## config.mk

```make
export PLATFORM = ihp-sg13g2
export DESIGN_NAME = vend_controller
export DESIGN_NICKNAME = d
export VERILOG_FILES = /design/src/rtl/vend_pkg.sv /design/src/rtl/vend_timeout.sv /design/src/rtl/vend_controller.sv
export SDC_FILE = /design/constraint.sdc
export NUM_CORES = 1
export LEC_CHECK = 0
export BUFFER_PORTS_ARGS = -buffer_cell sg13g2_buf_4
export CORE_ASPECT_RATIO = 0.75
export CORE_UTILIZATION = 55
export CTS_BUF_LIST = sg13g2_buf_8 sg13g2_buf_16
export DETAILED_ROUTE_END_ITERATION = 12
export GPL_TIMING_DRIVEN = 0
export PLACE_DENSITY_LB_ADDON = 0.08
export SLEW_MARGIN = 25
export SYNTH_ARGS = -nofsm -noshare
export SYNTH_HDL_FRONTEND = slang
export SYNTH_SLANG_ARGS = --single-unit
export TNS_END_PERCENT = 10
```

## constraint.sdc

```tcl
create_clock -name clk -period 2.8 [get_ports clk]
set_input_delay 0.14 -clock clk [delete_from_list [all_inputs] [get_ports clk]]
set_output_delay 0.14 -clock clk [all_outputs]
set_load 0.1 [all_outputs]
```

## src/rtl/vend_pkg.sv

```systemverilog
// Shared types and defaults for the vending controller.
package vend_pkg;

    typedef enum logic [2:0] {
        ST_IDLE     = 3'd0,
        ST_PAY      = 3'd1,
        ST_DISPENSE = 3'd2,
        ST_CHANGE   = 3'd3,
        ST_REFUND   = 3'd4
    } state_e;

    localparam logic [7:0] PRICE_DEFAULT      = 8'd75;
    localparam int         TIMEOUT_DEFAULT    = 40;
    localparam logic [3:0] INIT_STOCK_DEFAULT = 4'd5;

    // Credit accumulation clamps at 255 instead of wrapping.
    function automatic logic [7:0] sat_add(input logic [7:0] a, input logic [7:0] b);
        logic [8:0] sum;
        sum = {1'b0, a} + {1'b0, b};
        return sum[8] ? 8'hFF : sum[7:0];
    endfunction

endpackage

```

## src/rtl/vend_timeout.sv

```systemverilog
// Idle-cycle counter for the PAY state; expired fires on the TIMEOUT-th idle cycle.
module vend_timeout #(
    parameter int TIMEOUT = 40
) (
    input  logic clk,
    input  logic rst,
    input  logic clear,
    input  logic enable,
    output logic expired
);

    localparam int W = $clog2(TIMEOUT + 1);
    localparam logic [W-1:0] LAST = W'(TIMEOUT - 1);
    localparam logic [W-1:0] FULL = W'(TIMEOUT);

    logic [W-1:0] count_q;
    logic [W-1:0] count_d;

    // Next count: clear dominates, otherwise count idle cycles up to TIMEOUT.
    always_comb begin
        count_d = count_q;
        if (clear) begin
            count_d = '0;
        end else if (enable && (count_q != FULL)) begin
            count_d = count_q + W'(1);
        end else begin
            count_d = count_q;
        end
    end

    // Counter register.
    always_ff @(posedge clk) begin
        if (rst) begin
            count_q <= '0;
        end else begin
            count_q <= count_d;
        end
    end

    assign expired = enable && !clear && (count_q == LAST);

endmodule

```

## src/rtl/vend_controller.sv

```systemverilog
// Vending machine controller: selection, payment, dispense and change handshakes,
// with a 16-slot stock table.
module vend_controller
    import vend_pkg::*;
#(
    parameter logic [7:0] PRICE      = PRICE_DEFAULT,
    parameter int         TIMEOUT    = TIMEOUT_DEFAULT,
    parameter logic [3:0] INIT_STOCK = INIT_STOCK_DEFAULT
) (
    input  logic       clk,
    input  logic       rst,
    input  logic       sel_valid,
    input  logic [3:0] sel_index,
    input  logic       coin_valid,
    input  logic [7:0] coin_value,
    input  logic       cancel,
    input  logic       restock_valid,
    input  logic [3:0] restock_index,
    input  logic [3:0] restock_count,
    input  logic       dispense_done,
    input  logic       change_ready,
    output logic [2:0] state,
    output logic [7:0] credit,
    output logic       out_of_stock,
    output logic       dispense_valid,
    output logic [3:0] dispense_index,
    output logic       change_valid,
    output logic [7:0] change_amount
);

    state_e     state_q, state_d;
    logic [7:0] credit_q, credit_d;
    logic [3:0] slot_q, slot_d;
    logic       oos_q, oos_d;
    logic       dispense_valid_q, dispense_valid_d;
    logic [3:0] dispense_index_q, dispense_index_d;
    logic       change_valid_q, change_valid_d;
    logic [7:0] change_amount_q, change_amount_d;

    logic [3:0] stock_q [16];
    logic       stock_we_s;
    logic [3:0] stock_widx_s;
    logic [3:0] stock_wdata_s;

    logic       tmo_clear_s;
    logic       tmo_enable_s;
    logic       tmo_expired_s;
    logic [7:0] coin_sum_s;

    assign tmo_enable_s = (state_q == ST_PAY) && !coin_valid;
    assign tmo_clear_s  = (state_q != ST_PAY) || coin_valid;
    assign coin_sum_s   = sat_add(credit_q, coin_value);

    vend_timeout #(
        .TIMEOUT (TIMEOUT)
    ) u_timeout (
        .clk     (clk),
        .rst     (rst),
        .clear   (tmo_clear_s),
        .enable  (tmo_enable_s),
        .expired (tmo_expired_s)
    );

    // Next-state, credit, stock write and handshake-output logic.
    always_comb begin
        state_d          = state_q;
        credit_d         = credit_q;
        slot_d           = slot_q;
        oos_d            = 1'b0;
        dispense_valid_d = 1'b0;
        dispense_index_d = dispense_index_q;
        change_valid_d   = 1'b0;
        change_amount_d  = change_amount_q;
        stock_we_s       = 1'b0;
        stock_widx_s     = 4'd0;
        stock_wdata_s    = 4'd0;

        case (state_q)
            ST_IDLE: begin
                if (restock_valid) begin
                    stock_we_s    = 1'b1;
                    stock_widx_s  = restock_index;
                    stock_wdata_s = restock_count;
                end else if (sel_valid) begin
                    if (stock_q[sel_index] != 4'd0) begin
                        slot_d  = sel_index;
                        state_d = ST_PAY;
                    end else begin
                        oos_d = 1'b1;
                    end
                end else begin
                    state_d = ST_IDLE;
                end
            end
            ST_PAY: begin
                if (coin_valid) begin
                    credit_d = coin_sum_s;
                end else begin
                    credit_d = credit_q;
                end
                // Cancel outranks both a completed payment and the timeout.
                if (cancel) begin
                    state_d = ST_REFUND;
                end else if (credit_d >= PRICE) begin
                    state_d = ST_DISPENSE;
                end else if (tmo_expired_s) begin
                    state_d = ST_REFUND;
                end else begin
                    state_d = ST_PAY;
                end
            end
            ST_DISPENSE: begin
                // An ack counts only once the request is actually on the wire.
                if (dispense_valid_q && dispense_done) begin
                    stock_we_s    = 1'b1;
                    stock_widx_s  = slot_q;
                    stock_wdata_s = stock_q[slot_q] - 4'd1;
                    credit_d      = credit_q - PRICE;
                    state_d       = (credit_d != 8'd0) ? ST_CHANGE : ST_IDLE;
                end else begin
                    dispense_valid_d = 1'b1;
                    dispense_index_d = slot_q;
                end
            end
            ST_CHANGE, ST_REFUND: begin
                if (change_valid_q && change_ready) begin
                    credit_d = 8'd0;
                    state_d  = ST_IDLE;
                end else begin
                    change_valid_d  = 1'b1;
                    change_amount_d = credit_q;
                end
            end
            default: begin
                state_d = ST_IDLE;
            end
        endcase
    end

    // Control and output registers.
    always_ff @(posedge clk) begin
        if (rst) begin
            state_q          <= ST_IDLE;
            credit_q         <= 8'd0;
            slot_q           <= 4'd0;
            oos_q            <= 1'b0;
            dispense_valid_q <= 1'b0;
            dispense_index_q <= 4'd0;
            change_valid_q   <= 1'b0;
            change_amount_q  <= 8'd0;
        end else begin
            state_q          <= state_d;
            credit_q         <= credit_d;
            slot_q           <= slot_d;
            oos_q            <= oos_d;
            dispense_valid_q <= dispense_valid_d;
            dispense_index_q <= dispense_index_d;
            change_valid_q   <= change_valid_d;
            change_amount_q  <= change_amount_d;
        end
    end

    // Per-slot stock table.
    always_ff @(posedge clk) begin
        if (rst) begin
            for (int i = 0; i < 16; i++) begin
                stock_q[i] <= INIT_STOCK;
            end
        end else if (stock_we_s) begin
            stock_q[stock_widx_s] <= stock_wdata_s;
        end
    end

    assign state          = state_q;
    assign credit         = credit_q;
    assign out_of_stock   = oos_q;
    assign dispense_valid = dispense_valid_q;
    assign dispense_index = dispense_index_q;
    assign change_valid   = change_valid_q;
    assign change_amount  = change_amount_q;

endmodule

```

==> run summary, run 1 <==
status: finished with violations
failing checks: fanout limit
first-pass GRT wire length: 40.8 mm
Syn Area/Cell: 16.4 sq um
gr ovfl total: 0
routed vias/inst: 6.41
count leader, synth: dfrbpq_1
Clk Latency, worst-skew pair: 0.30 ns
total number of vias: 5867
crit path DAT: 2.79 ns
Setup CP Type: flip-flop to flip-flop
endpoints failing setup: 0
Hold Violations, Final: 0
FF-to-FF path depth: 12
vias in the first global route: 5822
sequential area share after synthesis: 0.442
CP max stage delay: 0.34 ns
Root Driver: buf_8
WP data required: 2.98 ns
fin area: 14100 sq um
Top delay family on crit path: buffers and inverters
largest net degree at the start of global routing: 17
Total Wirelength: 26.7 mm
post-CTS resize count: 0
WL per Instance: 29.2 microns
post-synth top area share: 0.442
clk sinks: 104
initial antenna violation count: 0
synthesized area: 11500 sq um
area of the multi-input gates: 5730 sq um
setup TNS: 0 ns
slowest CP cell: mux4_1
Initial Utilization: 0.573
Min-Delay Endpoint: slot_q[2]$_SDFFE_PP0P_
die height: 160 microns
unrepaired setup endpoints after global routing: false
Synth area leaders: dfrbpq_1, mux4_1, o21ai_1, nand2_1, mux2_1
total CTS buffers: 17
Initial DRC Count: 398
hpwl dp: 21.2 mm
fin cells: 915
Hold Buf Count CTS: 2
CP bufs+invs: 6
worst vdd ir: 0.00542 V
Die Area: 32400 sq um
synth-to-layout area growth: 21.9%
post-route ant nets: 0
max-fanout violation count: 1
n_taps: 0
Buffers on Ports: 49
Power per Cell Area: 284 nW/um^2
Clock Skews: 0.00746 ns
Synth top cells by count: dfrbpq_1, nand2_1, o21ai_1
CTS tree: done
# nets final: 937
YS warnings: 1
count of cell types in the netlist: 38
I/O pins: 54
ANT cells: 0
row count: 32
GRT Util Overall: 0.111
GPL Wtd Cong: 0.505
Post-CTS Setup Inserts: 0
Final period util: 0.933
core footprint: 20100 sq um
# H-tree levels: 4
total area of sequential cells: 5090 sq um
worst min-delay path class: primary input to flip-flop
Metal3 WL: 13.2 mm
Pre-antenna DRT Iters: 5
Critical Path Sink Type: flip-flop
Tightest Pin Transition: 0.458 ns
Leak Pwr: 0.466 uW
Synth Flop Type: dfrbpq_1
cell count after synthesis: 702
drc violations: 0
fmax: 383 MHz
max_cap viols: 0
layout cell share with drive strength beyond 1: 0.111
DP Area: 13200 sq um
Worst-path clk slew: 0.03 ns
Max Slew Vio Count: 0
Inst Count DP: 888
crit-path cells: buf_4, buf_4, buf_1, mux4_1, mux4_1, nor3_1, xnor2_1, o21ai_1, buf_2, buf_2, buf_1, mux2_1
critical path fanouts, max: 8
Synth Register Bits: 104
flop-to-flop setup slack: 0.19 ns
Synth area leader: dfrbpq_1
pre-CTS setup slack: 0.308 ns
DR WL Metal4: 1.17 mm
Rel. slew slack: 0.817
Hold Crit Start: sel_index[2]
Die Wd: 202 microns
Critical Path Start Type: flip-flop
Layout fillers: 958
Period minus WS final: 2.61 ns
slack of the critical path: 0.186 ns
Worst Hold Depth: 3
Metal2 WL: 12.3 mm
worst reg2reg path endpoint: stock_q[9][3]$_SDFFCE_PN0P_
Clock Tree Buf Depth: 2
worst min-delay path, cell delays in order:
cell and delay (ns):
buf_4 0.06, nand2_1 0.04, a21oi_1 0.07
placed cells by master, fill, tap and decap left out, drive strengths merged, types with 9 or more instances in the layout:
cell type,synthesis,final
inv,20,28
nor4,19,19
mux4,25,25
nor3,16,16
buf,64,164
a22oi,10,10
nand3,21,21
nand2,80,80
nor2b,35,35
and2,12,12
nand2b,14,14
mux2,29,29
o21ai,71,71
nor2,60,60
dfrbpq,104,104
a21oi,58,58
a221oi,13,13
tiehi,1,104
a21o,9,9
kinds of logic after synthesis:
logic type / synth area share
compound gates: 0.138
simple gates: 0.216
other cells: 0.000629
flops: 0.442
mux: 0.128
buf+inv: 0.0609
xor+xnor: 0.0151
sequential cells by signal (all words and copies together) (netlist names), 3 cells and up, named ones only:
signal             cells
stock_q               64
slot_q                 4
u_timeout.count_q      6
credit                 8
change_amount          8
dispense_index         4
state                  3
cell type report:
type                            count  area share
Timing Repair Buffer               85      0.0704
Buffer                             64      0.0419
Multi-Input combinational cell    513       0.407
Tie cell                          104      0.0537
Clock inverter                      8     0.00310
Inverter                           20     0.00800
Sequential cell                   104       0.362
Clock buffer                       17      0.0533
worst max path at each step:
| stage | slack, ns | cells after the start | endpoint | start |
|---|---|---|---|---|
| after global placement | 0.78 | 9 | stock_q[3][1]$_SDFFCE_PN0P_ | flip-flop |
| after floorplan | 0.91 | 10 | state[1]$_SDFFE_PP0P_ | credit[0]$_SDFFE_PP0P_ |
| after CTS | 0.26 | 12 | stock_q[9][3]$_SDFFCE_PN0P_ | flip-flop |
| final | 0.19 | 12 | stock_q[9][3]$_SDFFCE_PN0P_ | flip-flop |
| after detailed placement | 0.31 | 12 | stock_q[14][3]$_SDFFCE_PN0P_ | flip-flop |
| after global routing | 0.09 | 12 | stock_q[9][3]$_SDFFCE_PN0P_ | flip-flop |
power breakdown:
group          internal, uW  switching [uW]
sequential             2020            28.7
clock                   864             438
combinational           247             405
total                  3130             873
per-layer routing:
metal   up-vias  part of all wire  track usage
Metal2     2712              0.46        0.253
Metal1     2895                 -            -
Metal5        -            0.0036     0.000854
Metal3      246              0.49        0.193
Metal4       14             0.044      0.00193
through the flow:
step	total power (uW)	hold slack, ns	utilization
CTS	3990	0.0232	0.698
floorplan	2500	0.200	-
global placement	2660	0.287	0.645
global route	4110	0.0258	0.698
finish	4000	0.0495	0.698
detailed placement	2690	0.287	0.657
No activity file was read; power rests on OpenSTA's default activity.
==> inputs of run 2 (changes only) <==
- MAX_ROUTING_LAYER: default -> Metal4
==> run 2 against run 1 <==
  * The run still ends with fanout limit unresolved
  * Critical path depth stayed put
  * Final cell count is the same
  * Non-clock buffer count stayed put
  * Hold slack worse by 0.00058 ns
  * Via count hardly changed
  * Critical path type unchanged
  * Critical endpoint unchanged
  * Largest cell class unchanged
==> run summary, run 2 (synthesis results as in run 1) <==
status: finished with violations (unchanged)
failing checks: fanout limit (unchanged)
Hold Violations, Final: 0 (unchanged)
critical path fanouts, max: 8 (unchanged)
clk sinks: 104 (unchanged)
CTS tree: done (unchanged)
Top delay family on crit path: buffers and inverters (unchanged)
row count: 32 (unchanged)
max reg flops: 64 (unchanged)
pre-CTS setup slack: 0.308 ns (unchanged)
WL per Instance: 29.2 microns (about the same)
Initial Utilization: 0.573 (unchanged)
# nets final: 937 (unchanged)
Layout fillers: 958 (unchanged)
Final period util: 0.921 (was 0.933)
FF-to-FF path depth: 12 (unchanged)
worst vdd ir: 0.00541 V (was 0.00542 V)
Die Area: 32400 sq um (unchanged)
die height: 160 microns (unchanged)
max_cap viols: 0 (unchanged)
Tightest Pin Transition: 0.482 ns (was 0.458 ns)
worst min-delay path class: primary input to flip-flop (unchanged)
Setup CP Type: flip-flop to flip-flop (unchanged)
WP data required: 2.98 ns (about the same)
GRT Util Overall: 0.154 (was 0.111)
drc violations: 0 (unchanged)
Root Driver: buf_8 (unchanged)
slack of the critical path: 0.221 ns (was 0.186 ns)
Leak Pwr: 0.466 uW (unchanged)
Total Wirelength: 26.7 mm (about the same)
crit-path cells: buf_4, buf_4, buf_1, mux4_1, mux4_1, nor3_1, xnor2_1, o21ai_1, buf_2, buf_2, buf_1, mux2_1 (unchanged)
n_taps: 0 (unchanged)
post-CTS resize count: 0 (unchanged)
GPL Wtd Cong: 0.624 (was 0.505)
ANT cells: 0 (unchanged)
first-pass GRT wire length: 40.9 mm (was 40.8 mm)
layout cell share with drive strength beyond 1: 0.111 (unchanged)
Critical Path Sink Type: flip-flop (unchanged)
Largest Register: stock_q (unchanged)
Max Slew Vio Count: 0 (unchanged)
setup TNS: 0 ns (unchanged)
post-route ant nets: 0 (unchanged)
# H-tree levels: 4 (unchanged)
Clock Tree Buf Depth: 2 (unchanged)
Post-CTS Setup Inserts: 0 (unchanged)
hpwl dp: 21.2 mm (unchanged)
Hold Buf Count CTS: 2 (unchanged)
Rel. slew slack: 0.808 (was 0.817)
CP Depth: 12 (unchanged)
Worst Hold Depth: 3 (unchanged)
Initial DRC Count: 397 (was 398)
core footprint: 20100 sq um (unchanged)
most frequent cells in the layout: dfrbpq_1, tiehi, nand2_1, buf_1, o21ai_1 (unchanged)
CP bufs+invs: 6 (unchanged)
area of the multi-input gates: 5730 sq um (unchanged)
Metal2 Track Usage GR: 0.252 (was 0.253)
Clock Skews: 0.00542 ns (was 0.00746 ns)
Pre-antenna DRT Iters: 4 (was 5)
total area of sequential cells: 5090 sq um (unchanged)
synth-to-layout area growth: 21.9% (unchanged)
CP max stage delay: 0.34 ns (about the same)
Metal4 Use GR: 0.00276 (was 0.00193)
gr ovfl total: 0 (unchanged)
Buffers on Ports: 49 (unchanged)
Clk Latency, worst-skew pair: 0.30 ns (about the same)
GR peak layer: Metal2 (unchanged)
crit path DAT: 2.76 ns (was 2.79 ns)
flop-to-flop setup slack: 0.22 ns (was 0.19 ns)
endpoints failing setup: 0 (unchanged)
total number of vias: 5870 (was 5867)
Critical Path Start Type: flip-flop (unchanged)
max-fanout violation count: 1 (unchanged)
Power per Cell Area: 284 nW/um^2 (about the same)
Period minus WS final: 2.58 ns (was 2.61 ns)
unrepaired setup endpoints after global routing: false (unchanged)
routed vias/inst: 6.42 (was 6.41)
total CTS buffers: 17 (unchanged)
Worst-path clk slew: 0.03 ns (about the same)
vias in the first global route: 5847 (was 5822)
Metal3 Use GR: 0.194 (was 0.193)
I/O pins: 54 (unchanged)
initial antenna violation count: 0 (unchanged)
slowest CP cell: mux4_1 (unchanged)
largest net degree at the start of global routing: 17 (unchanged)
fmax: 388 MHz (was 383 MHz)
Die Wd: 202 microns (unchanged)
run 2: tightest hold or removal path: stages:
cell     delay [ns]
buf_4          0.06
nand2_1        0.04
a21oi_1        0.07
run 2: final timing paths:
path	from	to
setup reg to reg	flip-flop	stock_q[9][3]$_SDFFCE_PN0P_
setup / recovery	flip-flop	stock_q[9][3]$_SDFFCE_PN0P_
hold reg to reg	u_timeout.count_q[0]$_SDFFE_PP0P_	u_timeout.count_q[0]$_SDFFE_PP0P_
hold / removal	sel_index[2]	slot_q[2]$_SDFFE_PP0P_
run 2: layout make-up:
cell class	count	share of cell area
Buffer	64	0.0419
Clock inverter	8	0.00310
Sequential cell	104	0.362
Tie cell	104	0.0537
Clock buffer	17	0.0533
Multi-Input combinational cell	513	0.407
Inverter	20	0.00800
Timing Repair Buffer	85	0.0704
run 2: metrics by stage:
stage	util	instance area [sq um]	total power (uW)	std cells	hold WS, ns
final	0.698	14100	4000	915	0.0489
after global routing	0.698	14100	4110	915	0.0268
after CTS	0.698	14100	3990	915	0.0232
after detailed placement	0.657	13200	2690	888	0.287
after global placement	0.645	13000	2660	854	0.287
after floorplan	-	12300	2500	805	0.200
run 2: where the power goes:
group / internal [uW] / switching [uW] / total (uW)
logic: 247 / 404 / 651
clock network: 864 / 436 / 1300
registers: 2020 / 28.4 / 2050
run 2: metal layers:
| layer | part of all wire | wire length, microns | up-vias |
|---|---|---|---|
| Metal2 | 0.45 | 12100 | 2688 |
| Metal4 | 0.051 | 1350 | 0 |
| Metal3 | 0.50 | 13300 | 286 |
| Metal1 | - | - | 2896 |
| Metal5 | 0 | 0 | - |
==> inputs of run 3 (changes only) <==
--- a/config.mk
+++ b/config.mk
@@ -8,3 +8,3 @@
 export BUFFER_PORTS_ARGS = -buffer_cell sg13g2_buf_4
-export CORE_ASPECT_RATIO = 0.75
+export CORE_ASPECT_RATIO = 1.25
 export CORE_UTILIZATION = 55
==> constraint.sdc (replaced) <==
create_clock -name clk -period 2.8 [get_ports clk]
set_input_delay 0 -clock clk [delete_from_list [all_inputs] [get_ports clk]]
set_output_delay 0 -clock clk [all_outputs]
set_load 0.1 [all_outputs]
==> run 3 against run 2 <==
  * The run still ends with fanout limit unresolved
  * Die area down 0.13%
  * Sequential power is essentially flat
  * Hold slack worse by 0.014 ns
  * Total power about the same
  * Non-clock buffer count up 6
  * Critical path type unchanged
  * Count of clock-buffer cells in the layout stayed put
  * Largest power group unchanged
  * Critical path depth is the same
==> run summary, run 3 (synthesis results as in run 1) <==
Hold Violations, Final: 0 (unchanged)
# nets final: 943 (was 937)
I/O pins: 54 (unchanged)
Worst Hold Depth: 3 (unchanged)
die height: 197 microns (was 160 microns)
Power per Cell Area: 282 nW/um^2 (was 284 nW/um^2)
Final period util: 0.893 (was 0.921)
Rel. slew slack: 0.815 (was 0.808)
most frequent cells in the layout: dfrbpq_1, tiehi, nand2_1, buf_1, o21ai_1 (unchanged)
Pre-antenna DRT Iters: 5 (was 4)
Buffers on Ports: 49 (unchanged)
endpoints failing setup: 0 (unchanged)
Critical Path Start Type: flip-flop (unchanged)
max_cap viols: 0 (unchanged)
GRT Util Overall: 0.154 (about the same)
CTS tree: done (unchanged)
Die Area: 32400 sq um (about the same)
Initial DRC Count: 540 (was 397)
max-fanout violation count: 1 (unchanged)
WP data required: 2.98 ns (about the same)
PnR Total Power: 4000 uW (about the same)
drc violations: 0 (unchanged)
critical path fanouts, max: 8 (unchanged)
GPL Wtd Cong: 0.634 (was 0.624)
Clock Skews: 0.00914 ns (was 0.00542 ns)
crit-path cells: buf_4, buf_4, buf_1, mux4_1, mux4_1, nor3_1, xnor2_1, o21ai_1, buf_2, buf_2, buf_1, mux2_1 (unchanged)
setup TNS: 0 ns (unchanged)
WL per Instance: 28.5 microns (was 29.2 microns)
Setup CP Type: flip-flop to flip-flop (unchanged)
Initial Utilization: 0.563 (was 0.573)
vias in the first global route: 5751 (was 5847)
hpwl dp: 21.1 mm (was 21.2 mm)
max reg flops: 64 (unchanged)
row count: 42 (was 32)
Clock Tree Buf Depth: 2 (unchanged)
Die Wd: 165 microns (was 202 microns)
Metal3 WL: 9.30 mm (was 13.3 mm)
initial antenna violation count: 0 (unchanged)
Metal2 WL: 14.4 mm (was 12.1 mm)
DR WL Metal4: 2.61 mm (was 1.35 mm)
status: finished with violations (unchanged)
largest net degree at the start of global routing: 17 (unchanged)
gr ovfl total: 0 (unchanged)
post-route ant nets: 0 (unchanged)
crit path DAT: 2.68 ns (was 2.76 ns)
Largest Register: stock_q (unchanged)
synth-to-layout area growth: 22.8% (was 21.9%)
total CTS buffers: 17 (unchanged)
Critical Path Sink Type: flip-flop (unchanged)
unrepaired setup endpoints after global routing: false (unchanged)
routed vias/inst: 6.65 (was 6.42)
CP max stage delay: 0.33 ns (was 0.34 ns)
worst min-delay path class: primary input to flip-flop (unchanged)
FF-to-FF path depth: 12 (unchanged)
slowest CP cell: mux4_1 (unchanged)
Max Slew Vio Count: 0 (unchanged)
clk sinks: 104 (unchanged)
core footprint: 20500 sq um (was 20100 sq um)
first-pass GRT wire length: 40.7 mm (was 40.9 mm)
Worst-path clk slew: 0.03 ns (about the same)
Tightest Pin Transition: 0.463 ns (was 0.482 ns)
Layout fillers: 979 (was 958)
fmax: 400 MHz (was 388 MHz)
Total Wirelength: 26.3 mm (was 26.7 mm)
Root Driver: buf_8 (unchanged)
worst vdd ir: 0.00449 V (was 0.00541 V)
# H-tree levels: 4 (unchanged)
Period minus WS final: 2.50 ns (was 2.58 ns)
n_taps: 0 (unchanged)
layout cell share with drive strength beyond 1: 0.111 (about the same)
Clk Latency, worst-skew pair: 0.30 ns (about the same)
failing checks: fanout limit (unchanged)
Leak Pwr: 0.484 uW (was 0.466 uW)
total number of vias: 6122 (was 5870)
ANT cells: 0 (unchanged)
[run 3: cell types whose count changed in the layout (fill, tap and decap cells not counted)]
cell / before / now
dlygate4sd3_1: 2 / 8
[run 3: per-layer routing]
layer / part of all wire / track usage
Metal5: 0 / -
Metal4: 0.099 / 0.0125
Metal3: 0.35 / 0.139
Metal2: 0.55 / 0.313
[run 3: path summary, 6_finish.rpt]
check	startpoint	end	slack [ns]
worst max-delay path	flip-flop	stock_q[7][3]$_SDFFCE_PN0P_	0.30
worst min-delay path	sel_index[0]	slot_q[0]$_SDFFE_PP0P_	0.03
worst max register to register	flip-flop	stock_q[7][3]$_SDFFCE_PN0P_	0.30
worst min register to register	change_amount[4]$_SDFFE_PP0P_	change_amount[4]$_SDFFE_PP0P_	0.30
[run 3: critical path, delay by kind of cell (launching register included)]
kind	cells	cell delay (ns)
buffers and inverters	6	1.08
muxes	3	0.73
and+or+nand+nor	1	0.19
DFF	1	0.17
xor gates and xnor gates	1	0.11
AOI/OAI and AO/OA	1	0.09
[run 3: layout make-up]
class                           count  area [sq um]  area share
Buffer                             64           590      0.0416
Clock inverter                      8          43.5     0.00307
Multi-Input combinational cell    513          5730       0.405
Sequential cell                   104          5090       0.360
Tie cell                          104           755      0.0533
Inverter                           20           112     0.00794
Timing Repair Buffer               91          1090      0.0769
Clock buffer                       17           749      0.0529
[run 3: per-stage QoR]
stage	hold WS, ns	utilization	instances	instance area [sq um]	setup WS, ns
after detailed placement	0.162	0.646	888	13200	0.352
after global placement	0.166	0.634	854	13000	0.797
after floorplan	0.0602	-	805	12300	0.910
after CTS	0.0161	0.691	921	14200	0.326
final	0.0349	0.691	921	14200	0.301
after global routing	0.00258	0.691	921	14200	0.165
[run 3: where the power goes]
group          total (uW)  internal (uW)  switching (uW)
Sequential           2050           2020            28.6
Combinational         644            251             393
Clock                1300            864             440
Total                4000           3130             861
[run 3: what timing repair did]
action / CTS / global route
setup buffers: 0 / 0
endpoints found under the hold margin: 10 / 0
hold buffers: 8 / 0
resized for setup: 0 / 0
